[src/rtl/vis_pkg.sv]
// Shared definitions for visgather: emit FSM encoding, derived width functions
// and the sign-extension helper used by every lane accumulator.
package vis_pkg;

    typedef enum logic [0:0] {
        ST_IDLE = 1'b0,
        ST_EMIT = 1'b1
    } state_t;

    localparam int SEXT_MAX = 32;

    // Output component width: enough headroom that COUNT full-scale frames never wrap.
    function automatic int obits_f(input int width, input int count);
        return width + $clog2(count);
    endfunction

    function automatic int ibits_f(input int length);
        return (length > 1) ? $clog2(length) : 1;
    endfunction

    // Treat the low w bits of v as two's complement and extend to SEXT_MAX bits.
    function automatic logic [SEXT_MAX-1:0] sext(input logic [SEXT_MAX-1:0] v, input int w);
        logic signed [SEXT_MAX-1:0] t;
        t = $signed(v << (SEXT_MAX - w));
        return t >>> (SEXT_MAX - w);
    endfunction

endpackage

[src/rtl/visgather_lane.sv]
// One correlator lane: complex running accumulator plus the shadow pair that
// holds the completed window while the top module serialises it.
module visgather_lane
    import vis_pkg::*;
#(
    parameter int WIDTH = 7,
    parameter int OBITS = 12
) (
    input  logic             clock,
    input  logic             reset,
    input  logic             i_valid,
    input  logic             i_first,
    input  logic             i_load,
    input  logic [WIDTH-1:0] i_rdata,
    input  logic [WIDTH-1:0] i_idata,
    output logic [OBITS-1:0] o_rdata,
    output logic [OBITS-1:0] o_idata
);

    logic [OBITS-1:0] r_racc;
    logic [OBITS-1:0] r_iacc;
    logic [OBITS-1:0] r_rsh;
    logic [OBITS-1:0] r_ish;
    logic [OBITS-1:0] w_rext;
    logic [OBITS-1:0] w_iext;
    logic [OBITS-1:0] w_rsum;
    logic [OBITS-1:0] w_isum;

    // The first frame of a window restarts the sum instead of adding to stale data.
    always_comb begin
        w_rext = OBITS'(sext(SEXT_MAX'(i_rdata), WIDTH));
        w_iext = OBITS'(sext(SEXT_MAX'(i_idata), WIDTH));
        w_rsum = i_first ? w_rext : (r_racc + w_rext);
        w_isum = i_first ? w_iext : (r_iacc + w_iext);
    end

    // Accumulators and shadow; the shadow captures the final sum including this frame.
    always_ff @(posedge clock) begin
        if (reset) begin
            r_racc <= {OBITS{1'b0}};
            r_iacc <= {OBITS{1'b0}};
            r_rsh  <= {OBITS{1'b0}};
            r_ish  <= {OBITS{1'b0}};
        end else begin
            if (i_valid) begin
                r_racc <= w_rsum;
                r_iacc <= w_isum;
            end
            if (i_load) begin
                r_rsh <= w_rsum;
                r_ish <= w_isum;
            end
        end
    end

    assign o_rdata = r_rsh;
    assign o_idata = r_ish;

endmodule

[src/rtl/visgather.sv]
// Correlator merge-and-accumulate stage: integrates LENGTH lanes over COUNT frames
// and streams the totals out. Define VISGATHER_DROPCOUNT_EN to add drop_count_o.
module visgather
    import vis_pkg::*;
#(
    parameter int LENGTH  = 5,
    parameter int WIDTH   = 7,
    parameter int COUNT   = 30,
    parameter int REVERSE = 0,
    localparam int OBITS  = obits_f(WIDTH, COUNT),
    localparam int IBITS  = ibits_f(LENGTH)
) (
    input  logic                    clock,
    input  logic                    reset,
    input  logic                    par_valid_i,
    input  logic [LENGTH*WIDTH-1:0] par_rdata_i,
    input  logic [LENGTH*WIDTH-1:0] par_idata_i,
    output logic                    seq_valid_o,
    input  logic                    seq_ready_i,
    output logic                    seq_first_o,
    output logic                    seq_last_o,
    output logic [IBITS-1:0]        seq_index_o,
    output logic [OBITS-1:0]        seq_rdata_o,
    output logic [OBITS-1:0]        seq_idata_o,
    output logic                    drop_o,
`ifdef VISGATHER_DROPCOUNT_EN
    output logic [15:0]             drop_count_o,
`endif
    output logic                    busy_o
);

    localparam int FBITS = (COUNT > 1) ? $clog2(COUNT) : 1;
    localparam logic [FBITS-1:0] FLAST = FBITS'(COUNT - 1);
    localparam logic [IBITS-1:0] BLAST = IBITS'(LENGTH - 1);

    state_t           r_state;
    state_t           w_state_nxt;
    logic [FBITS-1:0] r_fcnt;
    logic [IBITS-1:0] r_beat;
    logic [IBITS-1:0] w_idx;
    logic             w_first_frame;
    logic             w_wend;
    logic             w_hs;
    logic             w_last_hs;
    logic             w_free;
    logic             w_load;
    logic             w_drop;
    logic [OBITS-1:0] w_sh_r [LENGTH];
    logic [OBITS-1:0] w_sh_i [LENGTH];

    // Shadow counts as free when the final beat leaves this very cycle, so windows abut.
    always_comb begin
        w_first_frame = (r_fcnt == {FBITS{1'b0}});
        w_wend        = par_valid_i && (r_fcnt == FLAST);
        w_hs          = (r_state == ST_EMIT) && seq_ready_i;
        w_last_hs     = w_hs && (r_beat == BLAST);
        w_free        = (r_state == ST_IDLE) || w_last_hs;
        w_load        = w_wend && w_free;
        w_drop        = w_wend && !w_free;
        w_idx         = (REVERSE != 0) ? (BLAST - r_beat) : r_beat;
    end

    for (genvar g = 0; g < LENGTH; g++) begin : g_lane
        visgather_lane #(
            .WIDTH (WIDTH),
            .OBITS (OBITS)
        ) u_lane (
            .clock   (clock),
            .reset   (reset),
            .i_valid (par_valid_i),
            .i_first (w_first_frame),
            .i_load  (w_load),
            .i_rdata (par_rdata_i[g*WIDTH +: WIDTH]),
            .i_idata (par_idata_i[g*WIDTH +: WIDTH]),
            .o_rdata (w_sh_r[g]),
            .o_idata (w_sh_i[g])
        );
    end

    // Frame counter within the current integration window.
    always_ff @(posedge clock) begin
        if (reset) begin
            r_fcnt <= {FBITS{1'b0}};
        end else if (par_valid_i) begin
            r_fcnt <= w_wend ? {FBITS{1'b0}} : (r_fcnt + 1'b1);
        end
    end

    // Emit FSM state register.
    always_ff @(posedge clock) begin
        if (reset) begin
            r_state <= ST_IDLE;
        end else begin
            r_state <= w_state_nxt;
        end
    end

    // Emit FSM next state; a reload on the final handshake keeps it in EMIT.
    always_comb begin
        w_state_nxt = r_state;
        case (r_state)
            ST_IDLE: w_state_nxt = w_load ? ST_EMIT : ST_IDLE;
            ST_EMIT: w_state_nxt = (w_last_hs && !w_load) ? ST_IDLE : ST_EMIT;
            default: w_state_nxt = ST_IDLE;
        endcase
    end

    // Beat pointer, counted in emission order and mapped to a lane via w_idx.
    always_ff @(posedge clock) begin
        if (reset) begin
            r_beat <= {IBITS{1'b0}};
        end else if (w_load || w_last_hs) begin
            r_beat <= {IBITS{1'b0}};
        end else if (w_hs) begin
            r_beat <= r_beat + 1'b1;
        end
    end

    // Emit FSM outputs; everything reads zero while idle.
    always_comb begin
        if (r_state == ST_EMIT) begin
            seq_valid_o = 1'b1;
            seq_first_o = (r_beat == {IBITS{1'b0}});
            seq_last_o  = (r_beat == BLAST);
            seq_index_o = w_idx;
            seq_rdata_o = w_sh_r[w_idx];
            seq_idata_o = w_sh_i[w_idx];
            busy_o      = 1'b1;
        end else begin
            seq_valid_o = 1'b0;
            seq_first_o = 1'b0;
            seq_last_o  = 1'b0;
            seq_index_o = {IBITS{1'b0}};
            seq_rdata_o = {OBITS{1'b0}};
            seq_idata_o = {OBITS{1'b0}};
            busy_o      = 1'b0;
        end
    end

`ifdef VISGATHER_DROPCOUNT_EN
    logic [15:0] r_dcnt;

    // Saturating count of discarded windows.
    always_ff @(posedge clock) begin
        if (reset) begin
            r_dcnt <= 16'h0000;
        end else if (w_drop && (r_dcnt != 16'hFFFF)) begin
            r_dcnt <= r_dcnt + 16'h0001;
        end
    end

    assign drop_count_o = r_dcnt;
    assign drop_o       = |r_dcnt;
`else
    logic r_drop;

    // Sticky discard flag, cleared only by reset.
    always_ff @(posedge clock) begin
        if (reset) begin
            r_drop <= 1'b0;
        end else if (w_drop) begin
            r_drop <= 1'b1;
        end
    end

    assign drop_o = r_drop;
`endif

endmodule

[config.mk]
export PLATFORM = asap7
export DESIGN_NAME = visgather
export DESIGN_NICKNAME = d
export VERILOG_FILES = /design/src/rtl/vis_pkg.sv /design/src/rtl/visgather_lane.sv /design/src/rtl/visgather.sv
export SDC_FILE = /design/constraint.sdc
export NUM_CORES = 1
export LEC_CHECK = 0
export BUFFER_PORTS_ARGS = -buffer_cell BUFx2_ASAP7_75t_R
export CAP_MARGIN = 5
export CORE_MARGIN = 1.5
export CORE_UTILIZATION = 46
export CORNER = WC
export CTS_CLUSTER_DIAMETER = 50
export DETAILED_ROUTE_END_ITERATION = 8
export GPL_ROUTABILITY_DRIVEN = 0
export PLACE_DENSITY = 0.69
export SLEW_MARGIN = 20
export SYNTH_ARGS = -nofsm -noshare
export SYNTH_HDL_FRONTEND = slang
export SYNTH_SLANG_ARGS = --single-unit
[constraint.sdc]
# times in ps, capacitances in fF
create_clock -name clock -period 1270 [get_ports clock]
set_input_delay 63.5 -clock clock [delete_from_list [all_inputs] [get_ports clock]]
set_output_delay 63.5 -clock clock [all_outputs]
set_load 3 [all_outputs]
==> flow_summary_export.csv, run 1 <==
group,metric,value,unit
route,via_per_inst,8.46,
timing,setup_repair_after_global_routing_missed_its_margin,"no",
route,routedWlPerCell,2.63,µm
die,dieArea,810,µm²
yosys,postSynth.topFlopCell,"DFFHQNx1",
global_route,global_route.overflow_total,0,
clock_network,cts_sinks,250,
clock_network,cts_tree,"built",
power,power.share.combinational,0.319,
final_layout,post_route_cells_drive_above_1_share,0.326,
timing,relSlewSlack,0.215,
route,routed_wl,7000,µm
yosys,synthesis.area,298,µm²
yosys,post-synth-top-area-cell,"DFFHQNx1",
worst_setup_path,timing.reg2reg.setup_slack,491,ps
route,dr.first_iter.drc_count,724,
place,numPortBuffers,105,
power,swShare,0.319,
yosys,ys_seq_elements,250,
route,route.detailed.drc,0,
worst_setup_path,worst_setup_path_start_kind,"register",
die,die_height,28.5,µm
clock_network,cts_max_path_buffers,3,
worst_setup_path,crit_path_end_kind,"output pin",
timing,layout_min_cycle_time,801,ps
route,length_of_routed_m3_wiring,3340,µm
route,antenna_violating_nets_post_route,0,
clock_network,cts.clk_slew.worst_paths,26,ps
route,dr.pass1.iters,6,
power,max-vdd-ir-drop,0.920,mV
yosys,synth_warnings,1,
job,maxCapViolations,0,
worst_hold_path,timing.hold.worst.class,"in -> reg",
place,hpwl,5050,µm
global_route,via_count_of_the_first_global_routing_pass,19900,
worst_setup_path,critPathMostFrequentCell,"BUFx2",
power,cell_internal_pwr,374,µW
yosys,yosys.area.top_type_share,0.244,
worst_setup_path,path_cells,"NAND2x1, OR3x1, BUFx2, INVx1, AO32x1, BUFx2",
timing,setup_total_negative_slack,0,ps
power,power_switching,177,µW
die,pin_count,106,
timing,hold_viol,0,
clock_network,cts_buffers,16,
clock_network,clock_tree.htree_level_count,1,
timing,drv_slew,0,
yosys,synth_sequential_area_ratio,0.244,
worst_setup_path,timing.critical_path.slowest_cell_delay,195,ps
clock_network,worstSkewPairLatency,126,ps
die,design.core.area,639,µm²
global_route,grt_first_pass_wirelength,10600,µm
route,top_signal_layer_used,"M5",
timing,tightest_slew,251,ps
final_layout,antenna_cells,0,
power,power_per_cell_area,1820,mW/mm²
worst_setup_path,worst-path-max-fanout,50,
power,p_seq_frac,0.387,
yosys,postSynth.asyncResetShare,0,
route,m4_length,814,µm
final_layout,fin_nets,2501,
worst_setup_path,crit_path_top_delay_cell,"DFFHQNx3",
yosys,unique_cell_type_count_in_the_yosys_netlist,47,
power,static-leakage-power,3610,nW
die,rows,93,
die,initial_core_util,0.467,
final_layout,area_growth,2.37,%
clock_network,cts.root.buffer_cell,"BUFx8",
global_route,grt_use_total,0.0997,
run_status,outcome,"finished clean",
clock_network,postCtsResizedCells,0,
yosys,postSynthNetCount,2595,
worst_setup_path,worstSetupPathType,"reg -> out",
clock_network,number_of_hold_buffers_added_after_cts,19,
clock_network,post-cts-setup-buffer-count,0,
yosys,netlist_instances,2511,
timing,max_clock_freq,1250,MHz
route,detailroute.via_count,22500,
worst_setup_path,cp_data_required_time,1207,ps
die,die_width,28.5,µm
timing,count_of_final_setup_violators,0,
yosys,post_synth_main_area_contributors,"DFFHQNx1 (24%), XNOR2x2 (7.7%), BUFx2 (5.9%), OAI22x1 (5.4%), AO21x1 (5.1%)",
yosys,syn_area_per_cell,0.119,µm²
route,wl_m2,2690,µm
timing,finClkSkew,13.5,ps
timing,period_share,0.631,
worst_setup_path,timing.critical_path.arrival,738,ps
global_route,grt_start_max_net_pins,60,
power,clockPowerShare,0.295,
timing,hold_slack,0.276,ps
## placed cells by master (no fill, tap or decap), types with 86 or more instances in the layout
cell type / count
INVx1: 282
DFFHQNx1: 247
OAI22x1: 111
AOI21x1: 86
XNOR2x2: 144
OA211x2: 107
AND2x2: 170
BUFx2: 135
NAND2x1: 157
AO21x1: 173
OR3x1: 110
## power by group through the flow
stage / Sequential (mW) / Combinational, mW / Clock, mW
finish: 0.215 / 0.177 / 0.163
global route: 0.216 / 0.184 / 0.169
CTS: 0.214 / 0.175 / 0.163
detailed placement: 0.220 / 0.174 / 0
global placement: 0.220 / 0.172 / 0
floorplan: 0.211 / 0.168 / 0
## worst paths after layout
kind / from / to / depth (start not counted)
worst max-delay path: r_beat[1] / seq_idata_o[10] / 6
worst min-delay path: par_rdata_i[32] / g_lane[4].u_lane.o_rdata[4] / 3
worst max register to register: r_beat[1] / g_lane[1].u_lane.o_idata[11] / 10
worst min register to register: g_lane[3].u_lane.o_rdata[2] / g_lane[3].u_lane.o_rdata[2] / 1
## kinds of logic (layout without fill, tap and decap cells)
kind of cell | count (synthesis) | after routing | synth area share
xor+xnor | 172 | 172 | 0.0926
fa+ha+maj | 32 | 32 | 0.0165
simple gates | 740 | 740 | 0.231
buf+inv | 556 | 472 | 0.110
compound gates | 761 | 761 | 0.305
flops | 250 | 250 | 0.244
## flip-flops by register name, summed over array words and instances, names as in the netlist
name                   flops
g_lane.u_lane.o_rdata     60
g_lane.u_lane.r_racc      60
r_beat                     3
r_state                    1
drop_o                     1
r_fcnt                     5
g_lane.u_lane.o_idata     60
g_lane.u_lane.r_iacc      60
## worst max-delay path: cells and delay by family (launching register included)
kind / cells / cell delay (ps)
compound gates: 1 / 68
buf+inv: 3 / 222
flops: 1 / 195
simple gates: 2 / 115
## per-stage QoR
stage               std cells  power (mW)  setup WS [ps]  cell area, µm²   util
detailed placement       2608       0.394            523             295  0.462
floorplan                2511       0.379            697             298      -
global placement         2604       0.392            472             295  0.461
finish                   2660       0.555            469             305  0.478
global route             2660       0.569            451             305  0.478
CTS                      2655       0.553            480             304  0.476
## cell usage after synthesis, types with 10 or more instances
cell and instances:
AND4x1 35, AOI211x1 13, OR3x1 110, AND2x2 170
NOR3x1 21, AO211x2 10, OA21x2 78, AO221x1 19
XOR2x2 26, DFFHQNx1 250, AO22x1 31, AO32x1 73
OR5x1 19, NOR2x1 66, AO21x1 174, NAND2x1 157
AND3x1 79, FAx1 10, BUFx3 21, OR4x1 53
INVx1 285, OR2x2 11, AOI21x1 86, OA211x2 107
BUFx2 240, OAI21x1 28, MAJx2 22, OAI22x1 111
XNOR2x2 144
## final cells by class
type	instances	area, µm²
clock inverter	4	0.437
tap	233	6.79
timing repair buffer	155	12.9
clock buffer	24	6.93
sequential	250	73.0
multi-input combinational	1705	192
fill	3259	333
inverter	289	12.8
## metal layers
layer | vias to the layer above | GRT usage
M7 | - | 0
M4 | 113 | 0.0241
M2 | 12400 | 0.246
M3 | 1394 | 0.199
M1 | 8554 | -
M6 | 0 | 0
M5 | 0 | 0.0147
(Power assumes the default switching activity.)
==> inputs of run 2 (changes only) <==
- clock period: 1270 -> 780 ps (I/O delays scaled with it)
==> run 2 against run 1 <==
- via count increased by 2.6%
- cell count increased by 3.2%
- final area increased by 1.5%
- worst setup slack got worse by 420 ps
- routed wire length increased by 3.5%
- highest routed layer is now M6
- non-clock buffer count increased by 84
- utilization increased by 0.73 points
- clock skew decreased by 0.48 ps
- first-iteration DRC count decreased by 11%
- hold slack improved by 4.7 ps
- total power increased by 59%
- clock power increased by 51%
- critical endpoint is now seq_rdata_o[2]
- largest cell class unchanged
==> flow_summary_export.csv, run 2 (synthesis gave the netlist of run 1 again) <==
group,metric,value,unit
worst_setup_path,path_cells,"BUFx5, INVx1, BUFx2, AO21x1, OA21x2, OAI22x1, BUFx2",
timing,relSlewSlack,0.231,
route,dr.first_iter.drc_count,644,
timing,max_clock_freq,1370,MHz
timing,hold_slack,5.00,ps
die,design.core.area,639,µm²
worst_setup_path,critPathLaunch,"r_beat[1]",
global_route,grt_use_total,0.103,
timing,drv_slew,0,
worst_setup_path,crit_path_top_delay_cell,"DFFHQNx3",
clock_network,cts_buffers,17,
worst_setup_path,crit_path_end_kind,"output pin",
place,hpwl,5240,µm
final_layout,post_route_cells_drive_above_1_share,0.348,
route,routedWlPerCell,2.64,µm
timing,layout_min_cycle_time,731,ps
die,pin_count,106,
power,max-vdd-ir-drop,1.55,mV
die,die_height,28.5,µm
final_layout,fin_nets,2586,
die,dieArea,810,µm²
worst_setup_path,worstSetupPathType,"reg -> out",
worst_hold_path,timing.hold.worst.class,"in -> reg",
global_route,grt_start_max_net_pins,77,
clock_network,worstSkewPairLatency,126,ps
clock_network,clock_tree.htree_level_count,1,
die,rows,93,
die,initial_core_util,0.467,
die,die_width,28.5,µm
global_route,grt_first_pass_wirelength,10900,µm
route,dr.pass1.iters,4,
worst_setup_path,timing.critical_path.slowest_cell_delay,108,ps
clock_network,cts.root.buffer_cell,"BUFx8",
global_route,global_route.overflow_total,0,
clock_network,post-cts-setup-buffer-count,0,
route,route.detailed.drc,0,
route,antenna_violating_nets_post_route,0,
worst_setup_path,regToRegStartpoint,"r_fcnt[2]",
timing,period_share,0.937,
route,routed_wl,7250,µm
place,numPortBuffers,105,
timing,hold_viol,0,
worst_setup_path,timing.reg2reg.setup_slack,130,ps
worst_setup_path,cp_data_required_time,741,ps
final_layout,area_growth,3.94,%
final_layout,fillers,3317,
final_layout,multi_input_comb_area,192,µm²
timing,tightest_slew,246,ps
job,maxCapViolations,0,
power,power_per_cell_area,2850,mW/mm²
timing,setup_repair_after_global_routing_missed_its_margin,"no",
clock_network,postCtsResizedCells,0,
worst_setup_path,worst-path-max-fanout,76,
worst_setup_path,critPathCapture,"seq_rdata_o[2]",
global_route,via_count_of_the_first_global_routing_pass,20300,
timing,count_of_final_setup_violators,0,
run_status,outcome,"finished clean",
timing,finClkSkew,13.0,ps
power,static-leakage-power,3660,nW
final_layout,mostFrequentLayoutCells,"INVx1 (283), DFFHQNx1 (247), BUFx2 (222)",
timing,setup_total_negative_slack,0,ps
worst_setup_path,worst-r2r-cell-count,8,
final_layout,antenna_cells,0,
route,detailroute.via_count,23100,
clock_network,cts_tree,"built",
final_layout,layout.cells.most_common,"INVx1",
route,via_per_inst,8.41,
clock_network,cts_max_path_buffers,3,
clock_network,number_of_hold_buffers_added_after_cts,93,
worst_setup_path,worst_setup_path_start_kind,"register",
clock_network,cts_sinks,250,
worst_setup_path,reg2reg_to,"g_lane[3].u_lane.r_racc[10]",
clock_network,cts.clk_slew.worst_paths,24,ps
worst_setup_path,critPathMostFrequentCell,"BUFx2",
worst_setup_path,timing.critical_path.arrival,692,ps
final_layout,regArea,73.0,µm²
## run 2: routing by layer
| metal | routed length [µm] | GRT usage | vias to the layer above | share of wire |
|---|---|---|---|---|
| M1 | - | - | 8723 | - |
| M2 | 2750 | 0.251 | 12800 | 0.38 |
| M3 | 3470 | 0.206 | 1451 | 0.48 |
| M4 | 829 | 0.0252 | 135 | 0.11 |
| M5 | 189 | 0.0174 | 4 | 0.026 |
| M6 | 2 | 0 | 0 | 0.00028 |
| M7 | 0 | 0 | - | 0 |
## run 2: final cells by class
type	count	area share
flip-flops and latches	250	0.235
well taps	233	0.0219
inverters	289	0.0413
repair buffers	239	0.0591
clock buffers	25	0.0204
clock inverters	4	0.00108
multi-input cells	1705	0.621
## run 2: metrics by stage
stage	total power, mW	utilization	cell area, µm²	setup slack, ps	std cells
after CTS	0.883	0.485	310	65.3	2745
after floorplan	0.614	-	298	207	2511
after global placement	0.634	0.464	297	186	2623
after global routing	0.908	0.485	310	32.8	2745
final	0.884	0.485	310	49.3	2745
after detailed placement	0.638	0.464	297	179	2623
## run 2: power by group
| part | switching, mW | internal [mW] | leakage [nW] |
|---|---|---|---|
| clock network | 0.113 | 0.133 | 139 |
| registers | 0.0292 | 0.320 | 666 |
| logic | 0.143 | 0.142 | 2860 |
## run 2: how the worst min path moves through the flow
stage          slack, ps                     endpoint  depth (start not counted)                   startpoint
6_report               5  g_lane[4].u_lane.o_idata[1]                          4              par_idata_i[29]
4_1_cts                2  g_lane[0].u_lane.o_rdata[1]                          4               par_rdata_i[1]
3_3_place_gp          76  g_lane[3].u_lane.o_idata[5]                          1  g_lane[3].u_lane.o_idata[5]
3_5_place_dp          76  g_lane[1].u_lane.o_idata[4]                          1  g_lane[1].u_lane.o_idata[4]
5_1_grt                2  g_lane[2].u_lane.o_rdata[1]                          4              par_rdata_i[15]
2_1_floorplan         64                    r_fcnt[0]                          2                  par_valid_i
## run 2: critical path, delay by kind of cell (launching register included)
family	cells	cell delay, ps
buffers and inverters	4	306
AO/OA/AOI/OAI	3	122
flip-flops	1	108
==> inputs of run 3 (changes only) <==
- CTS_CLUSTER_DIAMETER: 50 -> 20
- MAX_ROUTING_LAYER: not set -> M5
==> run 3 against run 2 <==
- critical path depth is the same
- register-to-register slack got worse by 9 ps
- worst setup slack lost 16 ps
- cell count about the same
- routed wire length increased by 1.4%
- highest routed layer is now M5
- first-iteration DRC count is 13% higher
- utilization grew 0.27 points
- sequential share of layout area down 0.13 points
- fmax shrank 2.1%
- final area grew 0.55%
- hold slack got worse by 1.2 ps
==> flow_summary_export.csv, run 3 (synthesis gave the netlist of run 1 again) <==
group,metric,value,unit
timing,count_of_final_setup_violators,0,
timing,relSlewSlack,0.266,
power,static-leakage-power,3680,nW
place,numPortBuffers,105,
die,initial_core_util,0.467,
route,routed_wl,7350,µm
worst_hold_path,timing.hold.worst.class,"in -> reg",
clock_network,cts_buffers,17,
global_route,grt_start_max_net_pins,62,
die,design.core.area,639,µm²
final_layout,area_growth,4.51,%
worst_setup_path,crit_path_top_delay_cell,"DFFHQNx3",
timing,tightest_slew,235,ps
worst_setup_path,cp_data_required_time,741,ps
timing,max_clock_freq,1340,MHz
timing,drv_slew,0,
die,die_width,28.5,µm
die,pin_count,106,
worst_setup_path,path_cells,"BUFx4, INVx1, BUFx2, AO21x1, OA21x2, OAI22x1, BUFx2",
clock_network,cts_max_path_buffers,3,
run_status,outcome,"finished clean",
timing,layout_min_cycle_time,747,ps
place,detailed_place.area,297,µm²
clock_network,cts.root.buffer_cell,"BUFx8",
final_layout,finalInstanceArea,312,µm²
clock_network,cts.clk_slew.worst_paths,25,ps
timing,setup_repair_after_global_routing_missed_its_margin,"no",
route,dr.pass1.iters,4,
worst_setup_path,worstSetupPathType,"reg -> out",
die,rows,93,
global_route,grt_first_pass_wirelength,11100,µm
clock_network,cts_sinks,250,
timing,period_share,0.957,
global_route,global_route.overflow_total,0,
clock_network,clock_tree.htree_level_count,1,
route,via_per_inst,8.31,
timing,finClkSkew,14.1,ps
route,detailroute.via_count,22800,
final_layout,fin_nets,2585,
clock_network,cts_tree,"built",
timing,hold_slack,3.84,ps
timing,hold_viol,0,
worst_setup_path,timing.reg2reg.setup_slack,122,ps
global_route,grt_use_total,0.137,
die,dieArea,810,µm²
job,maxCapViolations,0,
final_layout,final_core_util,0.488,
timing,setup_total_negative_slack,0,ps
final_layout,layout.cells.most_common,"INVx1",
power,power_per_cell_area,2870,mW/mm²
route,route.detailed.drc,0,
final_layout,mostFrequentLayoutCells,"INVx1 (283), DFFHQNx1 (247), BUFx2 (214)",
worst_setup_path,timing.critical_path.max_delay_family,"buffers and inverters",
die,die_height,28.5,µm
final_layout,post_route_cells_drive_above_1_share,0.348,
route,antenna_violating_nets_post_route,0,
worst_setup_path,timing.critical_path.arrival,708,ps
global_route,via_count_of_the_first_global_routing_pass,20400,
route,routedWlPerCell,2.68,µm
worst_setup_path,timing.critical_path.buf_inv,4,
worst_setup_path,worst_setup_path_start_kind,"register",
clock_network,worstSkewPairLatency,127,ps
route,dr.first_iter.drc_count,726,
final_layout,antenna_cells,0,
power,totalPowerFinal,894,µW
worst_setup_path,crit_path_end_kind,"output pin",
worst_setup_path,timing.critical_path.slowest_cell_delay,135,ps
worst_setup_path,worst-path-max-fanout,61,
place,hpwl,5370,µm
worst_setup_path,critPathMostFrequentCell,"BUFx2",
power,max-vdd-ir-drop,1.65,mV
## run 3: cell types whose count changed in the layout (fill, tap and decap cells not counted), sizes merged
cell,delta
BUF,-4
INV,-3
CKINVDC,+6
## run 3: what timing repair did
action                                 4_1_cts  5_1_grt
setup buffers                                0        0
setup endpoints to repair                    0       10
endpoints found under the hold margin       70        1
gates resized for setup                      0        1
hold buffers                                87        1
## run 3: worst register-to-register path, stage delays in order, from the launching register on
cell and delay [ps]:
DFFHQNx3 151, NAND2x1 52, OR3x1 38, NAND2x1 29, NAND2x1 36, OR2x2 79, BUFx6f 73, BUFx3 93
NOR3x1 50, OR3x1 50
## run 3: final cells by class
| type | count | area (µm²) |
|---|---|---|
| Clock buffer | 22 | 5.96 |
| Clock inverter | 7 | 2.08 |
| Fill cell | 3235 | 327 |
| Inverter | 289 | 12.8 |
| Multi-Input combinational cell | 1705 | 192 |
| Sequential cell | 250 | 73.0 |
| Tap cell | 233 | 6.79 |
| Timing Repair Buffer | 238 | 18.6 |
## run 3: final timing paths
check | from | to | cells past startpoint
max | r_beat[1] | seq_rdata_o[8] | 7
min reg2reg | g_lane[2].u_lane.o_rdata[5] | g_lane[2].u_lane.o_rdata[5] | 1
max reg2reg | r_beat[1] | g_lane[3].u_lane.o_rdata[9] | 9
min | par_idata_i[15] | g_lane[2].u_lane.o_idata[1] | 4
## run 3: stage by stage
stage / setup slack, ps / instances
after floorplan: 207 / 2511
after global placement: 147 / 2625
after detailed placement: 138 / 2627
after CTS: 28.1 / 2743
after global routing: 14.2 / 2744
final: 33.5 / 2744
## run 3: routing by layer
metal	track usage	up-vias	wire [µm]
M4	0.0317	120	882
M1	-	8724	-
M2	0.257	12500	2820
M6	-	0	0
M5	0.0138	0	158
M7	-	-	0
M3	0.208	1418	3490
## run 3: where the power goes
group	internal [mW]	switching, mW	leakage, nW
clock	0.132	0.122	144
combinational	0.144	0.145	2870
sequential	0.319	0.0291	666
